$ cat src/rtl/axi_rd_arbiter.sv
// Serialises icache (m0) and dcache (m1) AXI3 read bursts onto a single read port, one burst at a time.
// Define ARB_ROUND_ROBIN_EN for round-robin on contention; the default build uses fixed priority m1 > m0.
module axi_rd_arbiter #(
  parameter int ID_W   = 4,
  parameter int ADDR_W = 32,
  parameter int DATA_W = 32
) (
  input  logic              clk,
  input  logic              resetn,
  input  logic [ID_W-1:0]   m0_arid,
  input  logic [ADDR_W-1:0] m0_araddr,
  input  logic [3:0]        m0_arlen,
  input  logic              m0_arvalid,
  output logic              m0_arready,
  output logic [ID_W-1:0]   m0_rid,
  output logic [DATA_W-1:0] m0_rdata,
  output logic [1:0]        m0_rresp,
  output logic              m0_rlast,
  output logic              m0_rvalid,
  input  logic              m0_rready,
  input  logic [ID_W-1:0]   m1_arid,
  input  logic [ADDR_W-1:0] m1_araddr,
  input  logic [3:0]        m1_arlen,
  input  logic              m1_arvalid,
  output logic              m1_arready,
  output logic [ID_W-1:0]   m1_rid,
  output logic [DATA_W-1:0] m1_rdata,
  output logic [1:0]        m1_rresp,
  output logic              m1_rlast,
  output logic              m1_rvalid,
  input  logic              m1_rready,
  output logic [ID_W-1:0]   s_arid,
  output logic [ADDR_W-1:0] s_araddr,
  output logic [3:0]        s_arlen,
  output logic              s_arvalid,
  input  logic              s_arready,
  input  logic [ID_W-1:0]   s_rid,
  input  logic [DATA_W-1:0] s_rdata,
  input  logic [1:0]        s_rresp,
  input  logic              s_rlast,
  input  logic              s_rvalid,
  output logic              s_rready,
  output logic [1:0]        grant
);

  localparam logic [1:0] IDLE = 2'd0;
  localparam logic [1:0] ADDR = 2'd1;
  localparam logic [1:0] DATA = 2'd2;

  logic [1:0]        state_q, state_d;
  logic [1:0]        grant_q, grant_d;
  logic              arvalid_q, arvalid_d;
  logic [ID_W-1:0]   arid_q, arid_d;
  logic [ADDR_W-1:0] araddr_q, araddr_d;
  logic [3:0]        arlen_q, arlen_d;
  logic              pickM1;
  logic              route0, route1;
  logic              lastDone;

`ifdef ARB_ROUND_ROBIN_EN
  // lastGrant_q holds the owner of the most recently completed burst (1 = m1).
  logic lastGrant_q, lastGrant_d;

  always_comb begin
    if (m0_arvalid && m1_arvalid) pickM1 = ~lastGrant_q;
    else                          pickM1 = m1_arvalid;
  end

  always_comb begin
    lastGrant_d = lastGrant_q;
    if (lastDone) lastGrant_d = grant_q[1];
  end

  always_ff @(posedge clk) begin
    if (!resetn) lastGrant_q <= 1'b1;
    else         lastGrant_q <= lastGrant_d;
  end
`else
  assign pickM1 = m1_arvalid;
`endif

  assign route0   = (state_q == DATA) && grant_q[0];
  assign route1   = (state_q == DATA) && grant_q[1];
  assign s_rready = (route0 && m0_rready) || (route1 && m1_rready);
  assign lastDone = s_rvalid && s_rready && s_rlast;

  always_comb begin
    state_d   = state_q;
    grant_d   = grant_q;
    arvalid_d = arvalid_q;
    arid_d    = arid_q;
    araddr_d  = araddr_q;
    arlen_d   = arlen_q;
    case (state_q)
      IDLE: begin
        if (m0_arvalid || m1_arvalid) begin
          state_d   = ADDR;
          grant_d   = pickM1 ? 2'b10 : 2'b01;
          arvalid_d = 1'b1;
          arid_d    = pickM1 ? m1_arid   : m0_arid;
          araddr_d  = pickM1 ? m1_araddr : m0_araddr;
          arlen_d   = pickM1 ? m1_arlen  : m0_arlen;
        end
      end
      ADDR: begin
        if (arvalid_q && s_arready) begin
          arvalid_d = 1'b0;
          state_d   = DATA;
        end
      end
      DATA: begin
        // The owner is released only on the last beat, so the next grant comes from IDLE a cycle later.
        if (lastDone) begin
          state_d = IDLE;
          grant_d = 2'b00;
        end
      end
      default: begin
        state_d   = IDLE;
        grant_d   = 2'b00;
        arvalid_d = 1'b0;
      end
    endcase
  end

  always_ff @(posedge clk) begin
    if (!resetn) begin
      state_q   <= IDLE;
      grant_q   <= 2'b00;
      arvalid_q <= 1'b0;
      arid_q    <= '0;
      araddr_q  <= '0;
      arlen_q   <= '0;
    end else begin
      state_q   <= state_d;
      grant_q   <= grant_d;
      arvalid_q <= arvalid_d;
      arid_q    <= arid_d;
      araddr_q  <= araddr_d;
      arlen_q   <= arlen_d;
    end
  end

  assign s_arid    = arid_q;
  assign s_araddr  = araddr_q;
  assign s_arlen   = arlen_q;
  assign s_arvalid = arvalid_q;
  assign grant     = grant_q;

  assign m0_arready = (state_q == ADDR) && grant_q[0] && s_arready;
  assign m1_arready = (state_q == ADDR) && grant_q[1] && s_arready;

  // The non-owner sees an all-zero R channel rather than a copy of the slave's beats.
  assign m0_rvalid = route0 && s_rvalid;
  assign m0_rlast  = route0 && s_rlast;
  assign m0_rid    = route0 ? s_rid   : '0;
  assign m0_rdata  = route0 ? s_rdata : '0;
  assign m0_rresp  = route0 ? s_rresp : 2'b00;

  assign m1_rvalid = route1 && s_rvalid;
  assign m1_rlast  = route1 && s_rlast;
  assign m1_rid    = route1 ? s_rid   : '0;
  assign m1_rdata  = route1 ? s_rdata : '0;
  assign m1_rresp  = route1 ? s_rresp : 2'b00;

endmodule

$ cat config.mk
export PLATFORM = asap7
export DESIGN_NAME = axi_rd_arbiter
export DESIGN_NICKNAME = d
export VERILOG_FILES = /design/src/rtl/axi_rd_arbiter.sv
export SDC_FILE = /design/constraint.sdc
export NUM_CORES = 1
export LEC_CHECK = 0
export BUFFER_PORTS_ARGS = -buffer_cell BUFx2_ASAP7_75t_R
export CORE_MARGIN = 2
export CORE_UTILIZATION = 40
export CORNER = WC
export DETAILED_ROUTE_END_ITERATION = 6
export PLACE_DENSITY = 0.75
export SYNTH_ARGS = -nofsm -noshare
export SYNTH_HDL_FRONTEND = slang
export SYNTH_SLANG_ARGS = --single-unit
$ cat constraint.sdc
# times in ps, capacitances in fF
create_clock -name clk -period 610 [get_ports clk]
set_input_delay 30.5 -clock clk [delete_from_list [all_inputs] [get_ports clk]]
set_output_delay 30.5 -clock clk [all_outputs]
set_load 1 [all_outputs]
==> results.yml, run 1 <==
pwr:
  netSwitchingPower_mw: 0.0497
  comb_power_share_pct: 33.8
  p_leak_nw: 962
  ir_drop_mv: 2.17
  swShare_pct: 26.6
  powerDensity_nw_per_um2: 2980
  internal-power_mw: 0.136
  p_clk_share_pct: 22.8
  pwr-share-seq_pct: 43.3
cts:
  cts_tree: "done"
  cts_buffers: 5
  clock_sink_count: 45
  postCtsHoldBufs: 2
  cts_root_buf: "BUFx4"
  clock_latency_ps: 81
  clock_path_buffers: 2
  cts_resized: 0
  clk_pin_slew_ps: 39
  postCtsSetupRepairBufs: 0
  cts_max_level: 2
floorplan:
  start_util_pct: 41.3
  fp.dieW_um: 15.1
  coreArea_sq_um: 118
  pin_count: 253
  placementRows: 40
  dieArea_sq_um: 227
  die_h_um: 15.1
sta:
  slew_headroom_pct: 33.5
  grt_setup_unrepaired: "no"
  finalHoldWorstSlack_ps: 11.5
  fin_tns_setup_ps: 0
  fmax_mhz: 1770
  min_period_ps: 565
  finClkSkew_ps: 4.67
  period_share_pct: 92.6
  tightest_slew_ps: 213
  maxSlewViolCount: 0
  hold_viol_final: 0
  finalSetupViolCount: 0
layout:
  drive_above_1_share_pct: 75.9
  fin_nets: 757
  final_cells: 711
  antennaDiodeCount: 0
  areaGrowthSynthToFinish_pct: 28.2
critical_path:
  crit_type: "reg -> out"
  r2r_end: "s_araddr[25]"
  worst_ep_required_time_ps: 580
  startpoint_type: "flip-flop"
  critPathTopFamily: "buffers and inverters"
  r2r_setup_slack_ps: 163
  critPathCaptureType: "primary output"
  arrival_ps: 534
  r2r_cells: 4
  slowest_delay_ps: 130
  worstReg2RegStart: "state_q[0]"
  cp_max_fo: 24
  worst-path-buf-inv: 3
  path_cells: "INVx1 -> AND3x1 -> BUFx3 -> AND2x2 -> BUFx2"
  critPathSlowestCell: "DFFHQNx1"
hold_path:
  hp-class: "in -> reg"
  worstHoldEndpoint: "state_q[0]"
  worstHoldStart: "s_arready"
  min_path_cells: 4
drt:
  wire_per_inst_um: 2.19
  vias: 4212
  remaining_drc_errors: 0
  drt_iter0_drc: 92
  dr.pass1.iters: 2
  drt-total-wl_um: 1550
  drtAntennaViolNets: 0
  avgViaCountPerCell: 5.92
placement:
  finalWeightedCongestion: 0.583
  dp_hpwl_um: 1340
  dp_cells: 701
  port_buffers: 252
logic_synthesis:
  yosysSeqAreaShare_pct: 26.8
  syn-num-nets: 562
  yosysTopAreaCellShare_pct: 26.8
  synth_area_leader_cell: "DFFHQNx1"
  ys_warn_count: 1
  netlist_area_sq_um: 48.9
  synth-main-ff-cell: "DFFHQNx1"
  syn_avg_cell_area_sq_um: 0.112
  synthTopCellsByCount: "AND2x2, INVx1, DFFHQNx1, BUFx6f, OA211x2"
  ys_async_sr_fraction_pct: 0
  ys_ff_latch: 45
  syn_inst: 435
  synth_cell_type_count: 20
  synth_most_common_cell: "AND2x2"
  synth_area_leaders: "DFFHQNx1, AND2x2, BUFx6f"
grt:
  track_usage_pct: 7.89
  overflow: 0
  grt_use_m3_pct: 16.2
  use_m4_pct: 4.26
  first_global_vias: 4196
  grt_pass1_wl_um: 2290
  top_usage_layer: "M3"
  m2_usage_pct: 12.6
  grt_start_max_net_pins: 48
job:
  cap_violations: 0
status:
  outcome: "finished, final reports clean"
-- cell families after synthesis --
logic type             Yosys count  share of synthesized area, %
AO/OA/AOI/OAI                   90                          18.9
buffers and inverters          119                          21.5
flip-flops                      45                          26.8
AND/OR/NAND/NOR                181                          32.7
-- final cells by class --
class                   instances  area, sq um
fillers                       648         55.7
inverters                      47         2.07
repair buffers                260         19.0
multi-input cells             271         25.2
clock inverters                 1        0.102
flip-flops and latches         45         13.1
well taps                      80         2.33
clock buffers                   7        0.831
-- state kept, by name (all words and copies together), names as in the netlist --
| name | cells |
|---|---|
| s_arid | 4 |
| state_q | 2 |
| s_araddr | 32 |
| s_arvalid | 1 |
| s_arlen | 4 |
| grant | 2 |
-- worst max-delay path by stage --
stage / to / depth (start not counted) / startpoint
final: m1_rdata[25] / 5 / state_q[1]
after global routing: m1_rdata[20] / 5 / state_q[1]
after detailed placement: m1_rdata[20] / 5 / state_q[1]
after global placement: m0_rdata[20] / 5 / state_q[1]
after CTS: m1_rdata[20] / 5 / state_q[1]
after floorplan: s_araddr[0] / 5 / state_q[0]
-- layer usage --
layer / wire length (um) / vias to the layer above
M1: - / 1723
M2: 458 / 1948
M3: 720 / 344
M4: 165 / 197
M5: 210 / 0
M6: 0 / 0
M7: 0 / -
-- worst register-to-register path: cells and delay by family (launching register included) --
family                 cells  stage delay (ps)
buffers and inverters      1               78
AOI/OAI and AO/OA          2              179
and+or+nand+nor            1               53
DFF                        1              134
-- cell usage in the layout (no fill, tap or decap), drive strengths merged --
cell type / n
AND2: 121
AND3: 5
AND4: 1
AND5: 1
AO21: 41
AO32: 1
AOI22: 1
BUF: 267
DFFHQN: 45
INV: 48
NAND2: 3
NOR2: 5
NOR3: 1
OA21: 5
OA211: 42
OR2: 42
OR3: 2
-- power by group through the flow --
stage                     Clock, mW  Sequential [mW]  Combinational [mW]
after floorplan                   0           0.0832              0.0588
after global placement            0           0.0838              0.0633
after detailed placement          0           0.0839              0.0638
after CTS                    0.0438           0.0811              0.0642
after global routing         0.0456           0.0815              0.0673
final                        0.0427           0.0811              0.0633
-- per-stage QoR --
step	total power, mW	area, sq um	setup slack [ps]	utilization [%]
after floorplan	0.142	48.9	286	-
after global placement	0.147	61.6	156	52.0
after detailed placement	0.148	61.6	146	52.0
after CTS	0.189	62.7	48.9	53.0
after global routing	0.194	62.7	22.2	53.0
final	0.187	62.7	45.2	53.0
No activity file was read; power rests on OpenSTA's default activity.
==> run 2, diff against run 1 <==
Settings changed: CORE_UTILIZATION 40 to 32, PLACE_DENSITY 0.75 to 0.62.
==> results.yml, run 2 (synthesis results as in run 1) <==
hold_path:
  hp-class: "in -> reg"
critical_path:
  worst_ep_required_time_ps: 580
  path_cells: "INVx1 -> AND3x1 -> BUFx3 -> AND2x2 -> BUFx2"
  critPathTopFamily: "buffers and inverters"
  slowest_delay_ps: 131
  startpoint_type: "flip-flop"
  worst-path-buf-inv: 3
  arrival_ps: 536
  cp_max_fo: 24
  critPathCaptureType: "primary output"
  crit_type: "reg -> out"
  critPathSlowestCell: "DFFHQNx1"
drt:
  wire_per_inst_um: 2.26
  avgViaCountPerCell: 5.92
  remaining_drc_errors: 0
  vias: 4254
  drtAntennaViolNets: 0
  drt_iter0_drc: 78
  dr.pass1.iters: 4
  drt-total-wl_um: 1630
sta:
  finalHoldWorstSlack_ps: 13.3
  grt_setup_unrepaired: "no"
  finClkSkew_ps: 4.34
  finalSetupViolCount: 0
  slew_headroom_pct: 29.7
  hold_viol_final: 0
  fmax_mhz: 1770
  min_period_ps: 566
  worst_slack_ps: 43.6
  period_share_pct: 92.8
  fin_tns_setup_ps: 0
  maxSlewViolCount: 0
  tightest_slew_ps: 225
cts:
  cts_max_level: 2
  cts_buffers: 5
  clk_pin_slew_ps: 36
  cts_resized: 0
  clock_latency_ps: 81
  cts_root_buf: "BUFx4"
  cts_tree: "done"
  clock_path_buffers: 2
  clock_sink_count: 45
floorplan:
  coreArea_sq_um: 149
  start_util_pct: 32.8
  fp.dieW_um: 16.4
  dieArea_sq_um: 268
  die_h_um: 16.4
  pin_count: 253
  placementRows: 45
layout:
  fillers: 803
  fin_nets: 756
  areaGrowthSynthToFinish_pct: 28.2
  final_cell_mix: "BUFx2, AND2x2, INVx1"
  largest_reg_flops: 32
  drive_above_1_share_pct: 75.8
  antennaDiodeCount: 0
  layout_commonest_cell: "BUFx2"
placement:
  dp_hpwl_um: 1380
  port_buffers: 252
  pre_cts_slack_ps: 145
  finalWeightedCongestion: 0.570
pwr:
  internal-power_mw: 0.131
  pwr-share-seq_pct: 44.8
  p_clk_share_pct: 19.7
  ir_drop_mv: 0.952
  netSwitchingPower_mw: 0.0480
  swShare_pct: 26.6
  powerDensity_nw_per_um2: 2880
  p_leak_nw: 954
  comb_power_share_pct: 35.4
job:
  cap_violations: 0
grt:
  first_global_vias: 4279
  overflow: 0
  grt_pass1_wl_um: 2380
  grt_start_max_net_pins: 48
  track_usage_pct: 7.09
status:
  outcome: "finished, final reports clean"
run 2: worst paths after layout:
kind	from	endpoint	slack, ps	cells past startpoint
worst max-delay path	state_q[1]	m0_rdata[7]	44	5
worst min-delay path	s_arready	state_q[0]	13	4
worst max register to register	state_q[1]	s_arid[0]	146	4
worst min register to register	s_arvalid	state_q[0]	118	3
run 2: power by group through the flow:
stage               Clock [mW]  Combinational [mW]  Sequential [mW]
detailed placement           0              0.0644           0.0836
global placement             0              0.0640           0.0836
CTS                     0.0369              0.0648           0.0809
floorplan                    0              0.0588           0.0832
finish                  0.0356              0.0639           0.0809
global route            0.0387              0.0678           0.0812
run 2: worst min-delay path, stage by stage:
cell and delay, ps:
BUFx2 21, BUFx2 29, NAND2x1 14, AND4x1 24
run 2: cell type report:
cell class	instances	area, sq um	area share (%)
Multi-Input combinational cell	271	25.2	40.3
Timing Repair Buffer	259	18.9	30.2
Sequential cell	45	13.1	20.9
Tap cell	90	2.62	4.19
Inverter	47	2.07	3.30
Clock buffer	7	0.700	1.12
run 2: metal layers:
| layer | track usage, % | up-vias | wire length [um] |
|---|---|---|---|
| M3 | 14.0 | 337 | 725 |
| M4 | 4.04 | 184 | 193 |
| M1 | - | 1720 | - |
| M5 | 3.74 | 2 | 171 |
| M6 | 0 | 0 | 0 |
| M7 | 0 | - | 0 |
| M2 | 13.0 | 2011 | 535 |
run 2: repair_timing:
action | CTS | global route
setup buffers | 0 | 0
endpoints found under the hold margin | 1 | 0
hold buffers | 1 | 0
run 2: per-stage QoR:
| step | utilization (%) | instance area (sq um) | total power [mW] | std cells |
|---|---|---|---|---|
| finish | 42.1 | 62.7 | 0.180 | 719 |
| global route | 42.1 | 62.7 | 0.188 | 719 |
| CTS | 42.1 | 62.7 | 0.183 | 719 |
| detailed placement | 41.5 | 61.9 | 0.148 | 711 |
| global placement | 41.5 | 61.9 | 0.148 | 711 |
| floorplan | - | 48.9 | 0.142 | 435 |
==> run 3, diff against run 2 <==
Settings changed: GPL_TIMING_DRIVEN set to 0.
==> results.yml, run 3 (synthesis results as in run 1) <==
status:
  outcome: "finished, final reports clean"
layout:
  antennaDiodeCount: 0
  final_area_sq_um: 71.0
  layout_commonest_cell: "BUFx2"
  largest_reg_flops: 32
  areaGrowthSynthToFinish_pct: 45.3
  final_cell_mix: "BUFx2, AND2x2, INVx1"
  fin_util_pct: 47.7
  fin_nets: 823
  drive_above_1_share_pct: 78.0
cts:
  cts_root_buf: "BUFx4"
  clk_pin_slew_ps: 37
  cts_max_level: 2
  clock_path_buffers: 2
  cts_tree: "done"
  clock_latency_ps: 83
  clock_sink_count: 45
  cts_buffers: 5
drt:
  drt-total-wl_um: 1710
  dr.pass1.iters: 4
  drt_iter0_drc: 77
  vias: 4511
  remaining_drc_errors: 0
  wire_per_inst_um: 2.18
  avgViaCountPerCell: 5.73
  drtAntennaViolNets: 0
critical_path:
  crit_type: "reg -> out"
  cp_max_fo: 10
  startpoint_type: "flip-flop"
  critPathCaptureType: "primary output"
  worst_ep_required_time_ps: 580
  arrival_ps: 431
job:
  cap_violations: 0
sta:
  maxSlewViolCount: 0
  slew_headroom_pct: 79.4
  finalSetupViolCount: 0
  min_period_ps: 462
  period_share_pct: 75.7
  hold_viol_final: 0
  fin_tns_setup_ps: 0
  worst_slack_ps: 148
  fmax_mhz: 2170
  tightest_slew_ps: 65.8
  grt_setup_unrepaired: "no"
  finClkSkew_ps: 4.87
placement:
  pre_cts_slack_ps: 249
  port_buffers: 251
  dpl_cell_area_sq_um: 69.8
  finalWeightedCongestion: 0.584
  dp_hpwl_um: 1490
floorplan:
  pin_count: 253
  fp.dieW_um: 16.4
  dieArea_sq_um: 268
  start_util_pct: 32.8
  placementRows: 45
  die_h_um: 16.4
  coreArea_sq_um: 149
pwr:
  power_mw: 0.210
  ir_drop_mv: 1.12
  powerDensity_nw_per_um2: 2960
  p_leak_nw: 1180
grt:
  grt_pass1_wl_um: 2530
  first_global_vias: 4545
  overflow: 0
  grt_start_max_net_pins: 14
  track_usage_pct: 7.55
hold_path:
  hp-class: "in -> reg"
[run 3: changes by cell type in the layout (fill, tap and decap cells not counted), sizes merged]
cell,before,now
BUF,266,334
[run 3: repair_timing]
action | in CTS | in global routing
hold buffers | 3 | 0
setup endpoints to repair | 0 | 0
endpoints found under the hold margin | 3 | 0
setup buffers | 0 | 0
gates resized for setup | 0 | 0
[run 3: cell type report]
| class | count | area (sq um) |
|---|---|---|
| Buffer | 72 | 8.47 |
| Clock buffer | 8 | 0.991 |
| Fill cell | 851 | 77.9 |
| Inverter | 47 | 2.06 |
| Multi-Input combinational cell | 271 | 25.2 |
| Sequential cell | 45 | 13.1 |
| Tap cell | 90 | 2.62 |
| Timing Repair Buffer | 254 | 18.5 |
[run 3: metal layers]
layer	up-vias	routed length (um)	part of all wire, %	GRT usage, %
M7	-	0	0	0
M6	0	0	0	0
M5	0	191	11	4.17
M4	188	211	12	4.82
M3	342	727	42	14.4
M2	2126	583	34	13.9
M1	1855	-	-	-
[run 3: power breakdown]
group | total [mW] | switching, mW | internal, mW
Sequential | 0.0807 | 0.00212 | 0.0784
Combinational | 0.0843 | 0.0296 | 0.0536
Clock | 0.0455 | 0.0219 | 0.0236
Total | 0.210 | 0.0536 | 0.156
[run 3: worst paths after layout]
kind / start / end / slack [ps] / depth (start not counted)
worst max-delay path: state_q[1] / m0_rdata[28] / 148 / 6
worst min-delay path: resetn / state_q[1] / 20 / 3
worst max register to register: state_q[1] / s_araddr[17] / 257 / 6
worst min register to register: s_arvalid / s_arvalid / 139 / 3
[run 3: worst max-delay path, stage by stage (launching register included)]
cell	delay, ps
DFFHQNx1	85
BUFx3	47
INVx1	31
AND3x1	56
BUFx2	56
AND2x2	42
BUFx2	29
[run 3: stage by stage]
| stage | cells | hold WS, ps |
|---|---|---|
| final | 787 | 20.2 |
| after global routing | 787 | 18.9 |
| after CTS | 787 | 17.1 |
| after detailed placement | 776 | 79.1 |
| after global placement | 776 | 78.0 |
| after floorplan | 435 | 46.8 |
